==> config.mk <==
export PLATFORM = asap7
export DESIGN_NAME = idma_nd_unroller
export DESIGN_NICKNAME = d
export VERILOG_FILES = /design/src/rtl/idma_nd_unroller.sv
export SDC_FILE = /design/constraint.sdc
export NUM_CORES = 1
export LEC_CHECK = 0
export ABC_CLOCK_PERIOD_IN_PS = 800
export BUFFER_PORTS_ARGS = -buffer_cell BUFx2_ASAP7_75t_R
export CAP_MARGIN = 5
export CORE_MARGIN = 1
export CORE_UTILIZATION = 60
export CORNER = TC
export CTS_CLUSTER_SIZE = 10
export DETAILED_ROUTE_END_ITERATION = 12
export PLACE_DENSITY = 0.83
export SYNTH_ARGS = -nofsm -noshare
export SYNTH_HDL_FRONTEND = slang
export SYNTH_SLANG_ARGS = --single-unit
==> constraint.sdc <==
# times in ps, capacitances in fF
create_clock -name clk_i -period 800 [get_ports clk_i]
set_input_delay 200 -clock clk_i [delete_from_list [all_inputs] [get_ports clk_i]]
set_output_delay 200 -clock clk_i [all_outputs]
set_load 1 [all_outputs]
==> src/rtl/idma_nd_unroller.sv <==
`default_nettype none
// ============================================================================
// Module   : idma_nd_unroller
// Brief    : Unrolls one 3-D ND transfer into a stream of 1-D backend requests.
//            Dim 0 is the contiguous length; dims 1 and 2 carry rep counts and
//            independent src/dst strides. One request per handshake, done pulse
//            in the cycle after the last request is accepted.
// Revision : 1.0 - initial release
// ============================================================================
module idma_nd_unroller #(
  parameter int unsigned AddrWidth = 32,
  parameter int unsigned LenWidth  = 32,
  parameter int unsigned RepWidth  = 32
) (
  input  logic                   clk_i,
  input  logic                   rst_i,
  input  logic                   nd_valid_i,
  output logic                   nd_ready_o,
  input  logic [AddrWidth-1:0]   nd_src_addr_i,
  input  logic [AddrWidth-1:0]   nd_dst_addr_i,
  input  logic [LenWidth-1:0]    nd_length_i,
  input  logic [2*RepWidth-1:0]  nd_reps_i,
  input  logic [2*AddrWidth-1:0] nd_src_stride_i,
  input  logic [2*AddrWidth-1:0] nd_dst_stride_i,
  output logic                   req_valid_o,
  input  logic                   req_ready_i,
  output logic [AddrWidth-1:0]   req_src_addr_o,
  output logic [AddrWidth-1:0]   req_dst_addr_o,
  output logic [LenWidth-1:0]    req_length_o,
  output logic                   req_last_o,
  output logic                   nd_done_o,
  output logic                   busy_o
);

  localparam logic [RepWidth-1:0] c_rep_one  = {{(RepWidth-1){1'b0}}, 1'b1};
  localparam logic [RepWidth-1:0] c_rep_zero = '0;

  typedef enum logic [0:0] {
    ST_IDLE = 1'b0,
    ST_EMIT = 1'b1
  } state_e;

  state_e r_state;
  state_e w_state_next;

  // Job context captured at accept time
  logic [AddrWidth-1:0] r_s1, r_s2, r_d1, r_d2;
  logic [RepWidth-1:0]  r_r1, r_r2;
  logic [LenWidth-1:0]  r_len;

  // Walking pointers: dim-2 (outer) and dim-1 (inner, the emitted address)
  logic [AddrWidth-1:0] r_src1, r_dst1, r_src2, r_dst2;
  logic [RepWidth-1:0]  r_c1, r_c2;
  logic                 r_done;

  logic                 w_hs;
  logic                 w_c1_end;
  logic                 w_last;
  logic                 w_accept;
  logic [RepWidth-1:0]  w_r1_in, w_r2_in;
  logic [AddrWidth-1:0] w_src2_nxt, w_dst2_nxt;

  assign w_accept   = (r_state == ST_IDLE) && nd_valid_i;
  assign w_hs       = (r_state == ST_EMIT) && req_ready_i;
  assign w_c1_end   = (r_c1 == (r_r1 - c_rep_one));
  assign w_last     = (r_state == ST_EMIT) && w_c1_end && (r_c2 == (r_r2 - c_rep_one));

  // A zero rep count means "one repetition" so every job emits at least one request
  assign w_r1_in    = (nd_reps_i[RepWidth-1:0] == c_rep_zero) ? c_rep_one
                                                              : nd_reps_i[RepWidth-1:0];
  assign w_r2_in    = (nd_reps_i[2*RepWidth-1:RepWidth] == c_rep_zero) ? c_rep_one
                                                                       : nd_reps_i[2*RepWidth-1:RepWidth];

  assign w_src2_nxt = r_src2 + r_s2;
  assign w_dst2_nxt = r_dst2 + r_d2;

  assign nd_ready_o     = (r_state == ST_IDLE);
  assign busy_o         = (r_state == ST_EMIT);
  assign req_valid_o    = (r_state == ST_EMIT);
  assign req_src_addr_o = r_src1;
  assign req_dst_addr_o = r_dst1;
  assign req_length_o   = r_len;
  assign req_last_o     = w_last;
  assign nd_done_o      = r_done;

  // State register
  always_ff @(posedge clk_i) begin
    if (rst_i) r_state <= ST_IDLE;
    else       r_state <= w_state_next;
  end

  // Next-state: leave IDLE on accept, return once the last request is taken
  always_comb begin
    w_state_next = r_state;
    case (r_state)
      ST_IDLE: if (nd_valid_i)     w_state_next = ST_EMIT;
      ST_EMIT: if (w_hs && w_last) w_state_next = ST_IDLE;
      default:                     w_state_next = ST_IDLE;
    endcase
  end

  // Job capture and pointer/counter advance on each non-final handshake
  always_ff @(posedge clk_i) begin
    if (rst_i) begin
      r_s1   <= '0;
      r_s2   <= '0;
      r_d1   <= '0;
      r_d2   <= '0;
      r_r1   <= '0;
      r_r2   <= '0;
      r_len  <= '0;
      r_src1 <= '0;
      r_dst1 <= '0;
      r_src2 <= '0;
      r_dst2 <= '0;
      r_c1   <= '0;
      r_c2   <= '0;
    end else if (w_accept) begin
      r_s1   <= nd_src_stride_i[AddrWidth-1:0];
      r_s2   <= nd_src_stride_i[2*AddrWidth-1:AddrWidth];
      r_d1   <= nd_dst_stride_i[AddrWidth-1:0];
      r_d2   <= nd_dst_stride_i[2*AddrWidth-1:AddrWidth];
      r_r1   <= w_r1_in;
      r_r2   <= w_r2_in;
      r_len  <= nd_length_i;
      r_src1 <= nd_src_addr_i;
      r_dst1 <= nd_dst_addr_i;
      r_src2 <= nd_src_addr_i;
      r_dst2 <= nd_dst_addr_i;
      r_c1   <= '0;
      r_c2   <= '0;
    end else if (w_hs && !w_last) begin
      if (!w_c1_end) begin
        r_c1   <= r_c1 + c_rep_one;
        r_src1 <= r_src1 + r_s1;
        r_dst1 <= r_dst1 + r_d1;
      end else begin
        // Inner dim exhausted: step the outer pointer and restart inner from it
        r_c1   <= '0;
        r_c2   <= r_c2 + c_rep_one;
        r_src2 <= w_src2_nxt;
        r_dst2 <= w_dst2_nxt;
        r_src1 <= w_src2_nxt;
        r_dst1 <= w_dst2_nxt;
      end
    end
  end

  // Done pulse one cycle after the final handshake
  always_ff @(posedge clk_i) begin
    if (rst_i) r_done <= 1'b0;
    else       r_done <= w_hs && w_last;
  end

endmodule
`default_nettype wire
## After elaboration in Yosys (flattened, before gate mapping)

Cells that the tools add are included.

- Muxes and demuxes: 18
- Eq/ne operators: 2
- Add/sub/neg operators: 8
- Bitwise logic cells: 1
- Reductions and logical operators: 14

Operator list:

| operator | count |
|---|---|
| two-way mux 32 bit | 15 |
| adder 32 bit | 4 |
| adder 32 x 1 -> 32 bit, second input constant | 2 |
| equality test 32 bit | 2 |
| zero test 32 bit | 2 |
| subtractor 32 x 1 -> 32 bit, second input constant | 2 |
| logical AND 1 bit | 6 |
| AND reduction 2 bit | 2 |
| nonzero test 2 bit | 2 |
| two-way mux 1 bit | 2 |
| case mux 1 bit (2 select lines) | 1 |
| OR reduction 2 bit | 1 |
| zero test 1 bit | 1 |
| NOT 1 bit | 1 |

- Logic and storage cells: 58
- Register bits after elaboration: 418
- Input bits: 292
- Output and inout bits: 101

## Depth between registers and ports, before layout

Gate-level depths: netlist (run 1).

- Word-level depth: 8
- Mapped depth: 16

## Worst setup path after synthesis (run 1)

Ideal clock, no wire load.

- Path kind: flip-flop to output port
- Start point: reg r_r1[8]
- End point: out req_last_o
- Arrival: 486.7 ps
- Slack: 113.3 ps
- Buffers on the path: 3
- Required time: 600.0 ps
- Stages on the path, launching flop included: 13
- Cell sequence: DFFHQNx1 AND4x1 BUFx3 AND5x2 AND5x1 XNOR2x2 OR5x1 OR5x1 OR3x1 BUFx2 INVx1 AND4x1 BUFx2

- Cells in the longest elaborated chain, start to end: 4

RTL lines:

| what | line | RTL |
|---|---|---|
| start: declaration | 48 | `logic [RepWidth-1:0] r_r1, r_r2;` |
| start signal: assignment | 123 | `r_r1 <= w_r1_in;` |
| subtractor 32 x 1 -> 32 bit | 65 | `assign w_c1_end = (r_c1 == (r_r1 - c_rep_one));` |
| equality test 32 bit | 65 |  |
| logical AND 1 bit (2 in series) | 66 | `assign w_last = (r_state == ST_EMIT) && w_c1_end && (r_c2 == (r_r2 - c_rep_one));` |
| end: declaration | 30 | `output logic req_last_o,` |

Every way passes these cells.

## Final worst setup path (run 1)

- Start point: reg r_r1[10]
- End point: out req_last_o

The elaborated chain is that of the path after synthesis.

==> run_results.csv, run 1 <==
group,metric,value,unit
run_status,status,"finished, violations left",
run_status,violations,"max-slew violations",
finish,diodes,0,
routing,wl_m3,4680,µm
power,p_int,1.37,mW
critical_path,critical_path_class,"reg -> out",
yosys,synthCells,3279,
clock_tree,clock_latency,101,ps
critical_path,r2r_end,"r_src2[29]",
clock_tree,cts.sinks,418,
yosys,ys_warn_count,1,
place,post-place-ws,52.2,ps
routing,routed_via_density,8.34,
floorplanning,die_h,28.6,µm
global_route,overflow,0,
clock_tree,path_clk_slew,11,ps
sta,period_share,0.980,
finish,syn2layout_area_growth,9.39,%
sta,fmax,1280,MHz
sta,tns,0,ps
routing,wl_m2,3740,µm
clock_tree,numCtsBuffers,47,
power,leakage,413,nW
yosys,ys_ff_latch,418,
floorplanning,core_area,702,µm²
yosys,yosysUniqueCellTypes,41,
place,place.gp.congestion,0.631,
routing,totalWireLength,9970,µm
yosys,avgSynthCellArea,0.129,µm²
floorplanning,ioPinCount,393,
finish,num-nets-final,3844,
clock_tree,tritoncts,"done",
sta,tightest_slew,344,ps
place,dpl.hpwl,7280,µm
routing,route.m4.wl,1170,µm
clock_tree,cts_hold_buf,0,
critical_path,crit_end,"req_last_o",
power,power.share.clock,0.337,
routing,drt_iter0_markers,724,
sta,rsz0062_at_grt,"no",
sta,relSlewSlack,-0.0754,
critical_path,startpoint,"r_r1[10]",
hold_path,min-delay-start,"r_c1[16]",
finish,drive_gt1_frac,0.499,
flow_run,drv_cap,0,
routing,wire_per_inst,2.63,µm
clock_tree,cts_root_buffer,"BUFx8",
clock_tree,clockBufferDepth,3,
sta,hold_slack,68.3,ps
sta,setup_violations,0,
critical_path,arrival,584,ps
critical_path,critPathCaptureType,"output pin",
yosys,synthArstFlopShare,0,
sta,finalCriticalPeriod,784,ps
critical_path,startpoint_type,"flip-flop",
critical_path,rr_startpoint,"r_r1[10]",
power,power.density,4140,mW/mm²
place,io_buffers,392,
global_route,grt_pass1_wl,15000,µm
critical_path,worstPathRequired,600,ps
power,ir_drop,2.66,mV
yosys,syn_area,423,µm²
floorplanning,row_count,98,
power,comb_power_share,0.273,
sta,skew,13.0,ps
yosys,synth_ff_type,"DFFHQNx1",
power,power_frac_seq,0.390,
yosys,seq_area_frac_synth,0.288,
sta,finalHoldViolCount,0,
sta,slew_viol_final,26,
global_route,grt_pass1_vias,28100,
critical_path,reg2reg_slack,50,ps
global_route,grt.total_usage,0.141,
routing,vias,31600,
sta,setup_ws,16.0,ps
routing,drcViolationCount,0,
critical_path,path_max_fanout,7,
place,placed_area,447,µm²
hold_path,hp-class,"reg -> reg",
clock_tree,htree_levels,2,
power,p_switching,0.552,mW
floorplanning,dieArea,816,µm²
floorplanning,fp.dieW,28.6,µm
yosys,syn_nets,3576,
power,switching_share,0.287,
power,power.total,1.92,mW
global_route,grt_max_degree,162,
critical_path,reg2regPathDepth,12,
routing,antenna_left,0,
finish,finalInstanceArea,463,µm²
routing,dr.pass1.iters,4,
floorplanning,initial_core_util,0.604,
cell usage after synthesis (all sizes together) (5+ instances only):
master  number  area share
AND2       150       0.031
AND3        96       0.020
AND4        43       0.010
AND5        32       0.010
AO21       146       0.030
AO211        7      0.0039
AO22        14      0.0043
AO221       43       0.015
AO32        23      0.0063
AOI21       46       0.013
AOI211      25       0.010
AOI22        8      0.0028
AOI221      13      0.0063
BUF        206       0.036
DFFHQN     418        0.29
FA           5      0.0024
INV        230       0.024
MAJ        103       0.032
NAND2      328       0.068
NAND3        9      0.0034
NOR2        77       0.016
NOR3         9      0.0034
OA21       143       0.034
OA211      312       0.086
OA22        14      0.0048
OA222        5      0.0021
OAI21       74       0.020
OAI22        8      0.0028
OR2        161       0.033
OR3         79       0.016
OR4         41      0.0099
OR5         25      0.0069
XNOR2      176       0.067
XOR2       204       0.077
cell families (layout without fill, tap and decap cells):
family | count (synthesis) | in the layout | share of synthesized area
AND/OR/NAND/NOR | 1050 | 1050 | 0.229
AO/OA/AOI/OAI | 887 | 887 | 0.245
buffers and inverters | 436 | 705 | 0.0600
flip-flops | 418 | 418 | 0.288
XOR/XNOR | 380 | 380 | 0.144
adder cells (fa/ha/maj) | 108 | 108 | 0.0343
worst min path at each step:
stage                                    end  depth (start not counted)
after global placement    req_dst_addr_o[13]                          1
final                               r_c1[17]                          2
after CTS                           r_c1[17]                          2
after floorplan                    r_src2[9]                          1
after global routing                r_c1[17]                          2
after detailed placement  req_dst_addr_o[13]                          1
per-layer routing:
metal / vias to the layer above / GRT usage / part of all wire
M1: 12000 / - / -
M3: 2086 / 0.277 / 0.47
M6: 0 / 0.00158 / 0.0012
M4: 319 / 0.0381 / 0.12
M5: 4 / 0.0360 / 0.038
M7: - / 0 / 0
M2: 17200 / 0.336 / 0.37
area by class of cell:
| type | instances | area, µm² |
|---|---|---|
| timing repair buffer | 425 | 32.7 |
| tap | 246 | 7.17 |
| fill | 3721 | 238 |
| multi-input combinational | 2425 | 276 |
| inverter | 230 | 10.1 |
| sequential | 418 | 122 |
| clock buffer | 50 | 15.1 |
power by group through the flow:
stage	Clock, mW	Combinational [mW]	Sequential, mW
global placement	0	0.513	0.762
CTS	0.649	0.518	0.748
floorplan	0	0.448	0.745
global route	0.670	0.544	0.752
finish	0.646	0.525	0.749
detailed placement	0	0.515	0.762
worst max-delay path: stages (launching register included):
cell and delay, ps:
DFFHQNx1 69, AND4x2 55, AND5x2 53, AND5x1 45, XNOR2x2 41, OR5x1 49, OR5x1 51, OR3x1 34
INVx1 16, AND4x1 42, BUFx2 26
registers in the layout, summed over array words and instances (netlist names):
signal	flops
busy_o	1
nd_done_o	1
r_c1	32
r_c2	32
r_d1	32
r_d2	32
r_dst2	32
r_r1	32
r_r2	32
r_s1	32
r_s2	32
r_src2	32
req_dst_addr_o	32
req_length_o	32
req_src_addr_o	32
per-stage QoR:
stage,utilization,instances
final,0.660,3794
after global routing,0.660,3794
after CTS,0.659,3788
after detailed placement,0.637,3738
after global placement,0.637,3738
after floorplan,-,3279
timing repair:
item                                    4_1_cts  5_1_grt
setup buffers                                 0        5
endpoints found under the setup margin        1        1
gates resized for setup                       2        4
hold endpoints to repair                      0        0
pin swaps                                     1        3
cells in the final DEF, fill, tap and decap left out, types with 5 or more instances in the layout:
cell,Yosys,layout
OR2x2,161,161
OAI21x1,74,74
BUFx2,190,392
OR3x1,79,79
OA211x2,312,312
AO221x1,43,43
NOR3x1,9,9
AO211x2,7,7
BUFx8,0,5
AOI21x1,46,46
BUFx3,14,21
DFFHQNx1,418,416
BUFx16f,0,44
OA21x2,143,143
NAND3x1,9,9
NOR2x1,77,77
OA22x2,14,14
INVx1,230,229
XOR2x2,204,204
FAx1,5,5
AND4x2,1,5
AND3x1,96,96
XNOR2x2,176,176
OR5x1,25,25
OA222x2,5,5
AO22x1,14,14
OAI22x1,8,8
MAJx2,103,103
AOI22x1,8,8
NAND2x1,328,328
AND2x2,148,148
OR4x1,41,41
AND4x1,42,38
BUFx6f,2,7
AO32x1,23,23
AO21x1,146,145
AND5x1,28,28
AOI221x1,13,13
AOI211x1,25,25
No activity file was read; power rests on OpenSTA's default activity.
==> run 2: changes to the inputs <==
ABC_CLOCK_PERIOD_IN_PS = 690   (was 800)
CORE_UTILIZATION = 54   (was 60)
PLACE_DENSITY = 0.79   (was 0.83)
clock period = 690 ps   (was 800 ps; I/O delays follow)
==> run 2 against run 1 <==
  * The run ends with negative setup slack unresolved
  * First-iteration DRC count grew 16%
  * Cell count grew 1.6%
  * Cell area grew 1.2%
  * Non-clock buffer count grew 49
  * Sequential power grew 15%
  * Via count grew 1.2%
  * Sequential cell count is the same
  * Worst hold slack gained 2.3 ps
  * Die area grew 10%
  * Highest routed layer is now M5
==> run_results.csv, run 2 (synthesized netlist as in run 1, its figures left out) <==
group,metric,value,unit
run_status,status,"finished, violations left",
run_status,violations,"negative setup slack",
finish,drive_gt1_frac,0.507,
sta,slew_viol_final,0,
power,power.density,4770,mW/mm²
sta,setup_ws,-15.8,ps
clock_tree,htree_levels,2,
critical_path,startpoint_type,"flip-flop",
floorplanning,ioPinCount,393,
hold_path,hp-class,"reg -> reg",
global_route,grt.total_usage,0.134,
sta,fmax,1420,MHz
routing,antenna_left,0,
finish,fin_util,0.603,
place,placed_area,450,µm²
critical_path,cp_slowest_stage_delay,54,ps
floorplanning,fp.dieW,30.0,µm
sta,skew,13.5,ps
sta,finalCriticalPeriod,706,ps
global_route,overflow,0,
floorplanning,dieArea,900,µm²
critical_path,cp_num_buf_inv,3,
floorplanning,die_h,30.0,µm
global_route,grt_pass1_vias,28400,
routing,drt_iter0_markers,840,
critical_path,path_max_fanout,5,
finish,diodes,0,
sta,rsz0062_at_grt,"yes",
place,io_buffers,392,
sta,hold_slack,70.6,ps
sta,tightest_slew,254,ps
sta,period_share,1.02,
clock_tree,cts.sinks,418,
routing,totalWireLength,10300,µm
finish,finalInstanceArea,469,µm²
routing,vias,32000,
global_route,grt_pass1_wl,15400,µm
clock_tree,clockBufferDepth,3,
clock_tree,path_clk_slew,12,ps
power,switching_share,0.291,
critical_path,arrival,533,ps
critical_path,cp_slowest_cell,"DFFHQNx1",
floorplanning,initial_core_util,0.544,
critical_path,critical_path_class,"reg -> out",
power,comb_power_share,0.278,
clock_tree,numCtsBuffers,47,
clock_tree,clock_latency,102,ps
global_route,grt_max_degree,191,
routing,wire_per_inst,2.68,µm
flow_run,drv_cap,0,
finish,finalNonFillerCells,3856,
floorplanning,row_count,103,
finish,num-nets-final,3893,
floorplanning,core_area,778,µm²
power,ir_drop,2.46,mV
power,p_int,1.59,mW
finish,layout_commonest_cell,"DFFHQNx1",
critical_path,crit_family,"simple AND/OR/NAND/NOR gates",
critical_path,critPathCaptureType,"output pin",
critical_path,worstPathRequired,518,ps
critical_path,cp_cell_sequence,"AND4x2, BUFx6f, AND4x1, XNOR2x2, OR4x1, OR5x1, OR5x1, OR3x1, INVx2, AND4x2, BUFx3",
finish,final_cell_mix,"416 x DFFHQNx1, 390 x BUFx2, 328 x NAND2x1",
routing,dr.pass1.iters,4,
place,dpl.hpwl,7600,µm
clock_tree,tritoncts,"done",
power,p_switching,0.650,mW
routing,routed_via_density,8.30,
sta,setup_violations,1,
sta,finalHoldViolCount,0,
power,power_frac_seq,0.387,
finish,syn2layout_area_growth,10.7,%
power,power.share.clock,0.335,
sta,relSlewSlack,0.207,
place,place.gp.congestion,0.606,
power,leakage,422,nW
clock_tree,cts_hold_buf,0,
clock_tree,cts_root_buffer,"BUFx8",
place,placedCellCount,3776,
routing,drcViolationCount,0,
[run 2: cell count changes in the layout (fill, tap and decap cells not counted)]
cell        before  now
AND4x1          38   35
AND4x2           5    8
AND5x1          28   27
AND5x2           4    5
BUFx16f         44   43
BUFx2          392  390
BUFx3           21   65
BUFx6f           7   14
CKINVDCx11       0    1
INVx1          229  228
INVx2            0    1
INVx8            0    1
[run 2: final cells by class]
class | instances | area (µm²)
Clock buffer | 49 | 14.8
Clock inverter | 2 | 0.525
Fill cell | 4146 | 309
Inverter | 230 | 10.1
Multi-Input combinational cell | 2425 | 276
Sequential cell | 418 | 122
Tap cell | 258 | 7.52
Timing Repair Buffer | 474 | 37.4
[run 2: path summary, 6_finish.rpt]
check                                from          to  slack (ps)  cells after the start
worst max-delay path              r_r1[8]  req_last_o         -16                     11
worst min-delay path            r_src2[9]   r_src2[9]          71                      1
worst max register to register    r_r1[8]   r_dst2[7]          45                     15
worst min register to register  r_src2[9]   r_src2[9]          71                      1
[run 2: per-layer routing]
layer	vias up	wire length [µm]	track usage
M1	12100	-	-
M2	17500	3860	0.320
M3	2099	4730	0.259
M4	320	1310	0.0384
M5	0	445	0.0367
M6	0	0	0
M7	-	0	0
[run 2: repair_timing]
item / in CTS / in global routing
pin swaps: 15 / 5
gates resized for setup: 16 / 1
setup endpoints to repair: 1 / 1
setup buffers: 24 / 4
[run 2: stage by stage]
| stage | power [mW] | TNS [ps] | setup WS [ps] |
|---|---|---|---|
| floorplan | 1.38 | 0 | 30.8 |
| global placement | 1.49 | 0 | 31.5 |
| detailed placement | 1.49 | 0 | 29.9 |
| CTS | 2.24 | -21.8 | -21.8 |
| global route | 2.29 | -31.7 | -31.7 |
| finish | 2.24 | -15.8 | -15.8 |
[run 2: power groups by stage]
stage / registers [mW] / clock network (mW) / logic, mW
floorplan: 0.863 / 0 / 0.520
global placement: 0.882 / 0 / 0.603
detailed placement: 0.882 / 0 / 0.606
CTS: 0.865 / 0.754 / 0.616
global route: 0.869 / 0.780 / 0.645
finish: 0.865 / 0.750 / 0.621
==> run 3: changes to the inputs <==
PLACE_DENSITY = not set   (was 0.79)
PLACE_DENSITY_LB_ADDON = 0.15   (was not set)
==> run 3 against run 2 <==
  * The flow still finishes with violations (negative setup slack)
  * Global-route usage is 0.48 points higher
  * Combinational power is 1% higher
  * Clock power is 0.9% lower
  * Worst hold slack worse by 1.0 ps
  * Non-clock buffer count is 11 higher
  * Cell area is 0.15% higher
  * Sequential power hardly changed
  * Clock-buffer cell count is 1 lower
  * First-iteration DRC count is 4.9% higher
  * Die area stayed put
  * Sequential cell count stayed put
  * Utilization is 0.090 points higher
==> run_results.csv, run 3 (synthesized netlist as in run 1, its figures left out) <==
group,metric,value,unit
critical_path,worstPathRequired,518,ps
sta,setup_violations,1,
clock_tree,htree_levels,2,
floorplanning,row_count,103,
global_route,grt_max_degree,135,
routing,totalWireLength,10700,µm
critical_path,startpoint_type,"flip-flop",
place,dpl.hpwl,7890,µm
sta,rsz0062_at_grt,"yes",
finish,fin_util,0.603,
critical_path,path_max_fanout,3,
place,placed_area,450,µm²
global_route,grt_pass1_wl,16100,µm
sta,setup_ws,-10.1,ps
place,io_buffers,392,
clock_tree,path_clk_slew,12,ps
finish,syn2layout_area_growth,10.9,%
power,ir_drop,2.30,mV
run_status,violations,"negative setup slack",
critical_path,critPathCaptureType,"output pin",
floorplanning,fp.dieW,30.0,µm
place,post-place-ws,14.9,ps
run_status,status,"finished, violations left",
clock_tree,cts_root_buffer,"BUFx8",
place,placedCellCount,3775,
clock_tree,numCtsBuffers,47,
sta,relSlewSlack,0.0889,
place,place.gp.congestion,0.626,
power,power.density,4760,mW/mm²
routing,drcViolationCount,0,
finish,layout_commonest_cell,"DFFHQNx1",
power,power.total,2.24,mW
critical_path,critical_path_class,"reg -> out",
sta,tns,-10.1,ps
sta,fmax,1430,MHz
global_route,grt.total_usage,0.138,
critical_path,crit_top_cell,"AND4x2",
critical_path,cp_slowest_cell,"DFFHQNx1",
finish,drive_gt1_frac,0.510,
routing,vias,32500,
clock_tree,clockBufferDepth,3,
global_route,grt_pass1_vias,29500,
clock_tree,cts_hold_buf,0,
finish,finalInstanceArea,469,µm²
power,leakage,422,nW
finish,num-nets-final,3905,
critical_path,arrival,528,ps
finish,diodes,0,
sta,skew,12.1,ps
floorplanning,ioPinCount,393,
routing,routed_via_density,8.40,
clock_tree,cts.sinks,418,
finish,finalNonFillerCells,3868,
sta,tightest_slew,292,ps
sta,period_share,1.01,
routing,drt_iter0_markers,881,
floorplanning,core_area,778,µm²
sta,hold_slack,69.6,ps
flow_run,drv_cap,0,
global_route,overflow,0,
routing,antenna_left,0,
clock_tree,clock_latency,102,ps
floorplanning,initial_core_util,0.544,
floorplanning,dieArea,900,µm²
hold_path,hp-class,"reg -> reg",
finish,final_cell_mix,"413 x DFFHQNx1, 390 x BUFx2, 328 x NAND2x1",
sta,finalCriticalPeriod,700,ps
clock_tree,tritoncts,"done",
routing,dr.pass1.iters,7,
floorplanning,die_h,30.0,µm
sta,slew_viol_final,0,
critical_path,cp_slowest_stage_delay,55,ps
routing,wire_per_inst,2.78,µm
sta,finalHoldViolCount,0,
critical_path,cp_cell_sequence,"AND4x2, BUFx6f, AND4x2, AND4x1, XOR2x2, OR5x1, OR5x1, OR3x1, INVx2, AND4x2, BUFx3",
run 3: final timing paths:
kind,from,end,slack (ps),cells after the start
worst min register to register,req_dst_addr_o[13],req_dst_addr_o[13],70,1
worst max-delay path,r_r1[11],req_last_o,-10,11
worst min-delay path,req_dst_addr_o[13],req_dst_addr_o[13],70,1
worst max register to register,r_r1[11],r_c2[3],36,15
run 3: power breakdown:
group / switching [mW] / total, mW / internal [mW]
Clock: 0.298 / 0.743 / 0.445
Sequential: 0.0753 / 0.865 / 0.790
Combinational: 0.283 / 0.628 / 0.345
Total: 0.657 / 2.24 / 1.58
run 3: what timing repair did:
item,4_1_cts,5_1_grt
resized for setup,25,0
setup buffers,39,2
gates cloned,1,0
setup endpoints to repair,1,1
pin swaps,15,2
run 3: final cells by class:
| class | count | area [µm²] |
|---|---|---|
| Clock buffer | 48 | 14.5 |
| Clock inverter | 3 | 0.437 |
| Fill cell | 4002 | 308 |
| Inverter | 230 | 10.1 |
| Multi-Input combinational cell | 2426 | 277 |
| Sequential cell | 418 | 122 |
| Tap cell | 258 | 7.52 |
| Timing Repair Buffer | 485 | 37.8 |
run 3: worst max-delay path, delay by kind of cell, from the launching register on:
kind,cells,cell delay (ps)
buffers and inverters,3,56
xor gates and xnor gates,1,32
DFF,1,55
and+or+nand+nor,7,282
run 3: metal layers:
layer,part of all wire,routed length [µm],global-route usage,vias to the layer above
M7,0.00037,4,0.000557,-
M6,0.00065,7,0.000206,2
M5,0.031,335,0.0290,6
M4,0.12,1240,0.0360,311
M3,0.47,5100,0.280,2187
M2,0.38,4060,0.329,17900
M1,-,-,-,12100
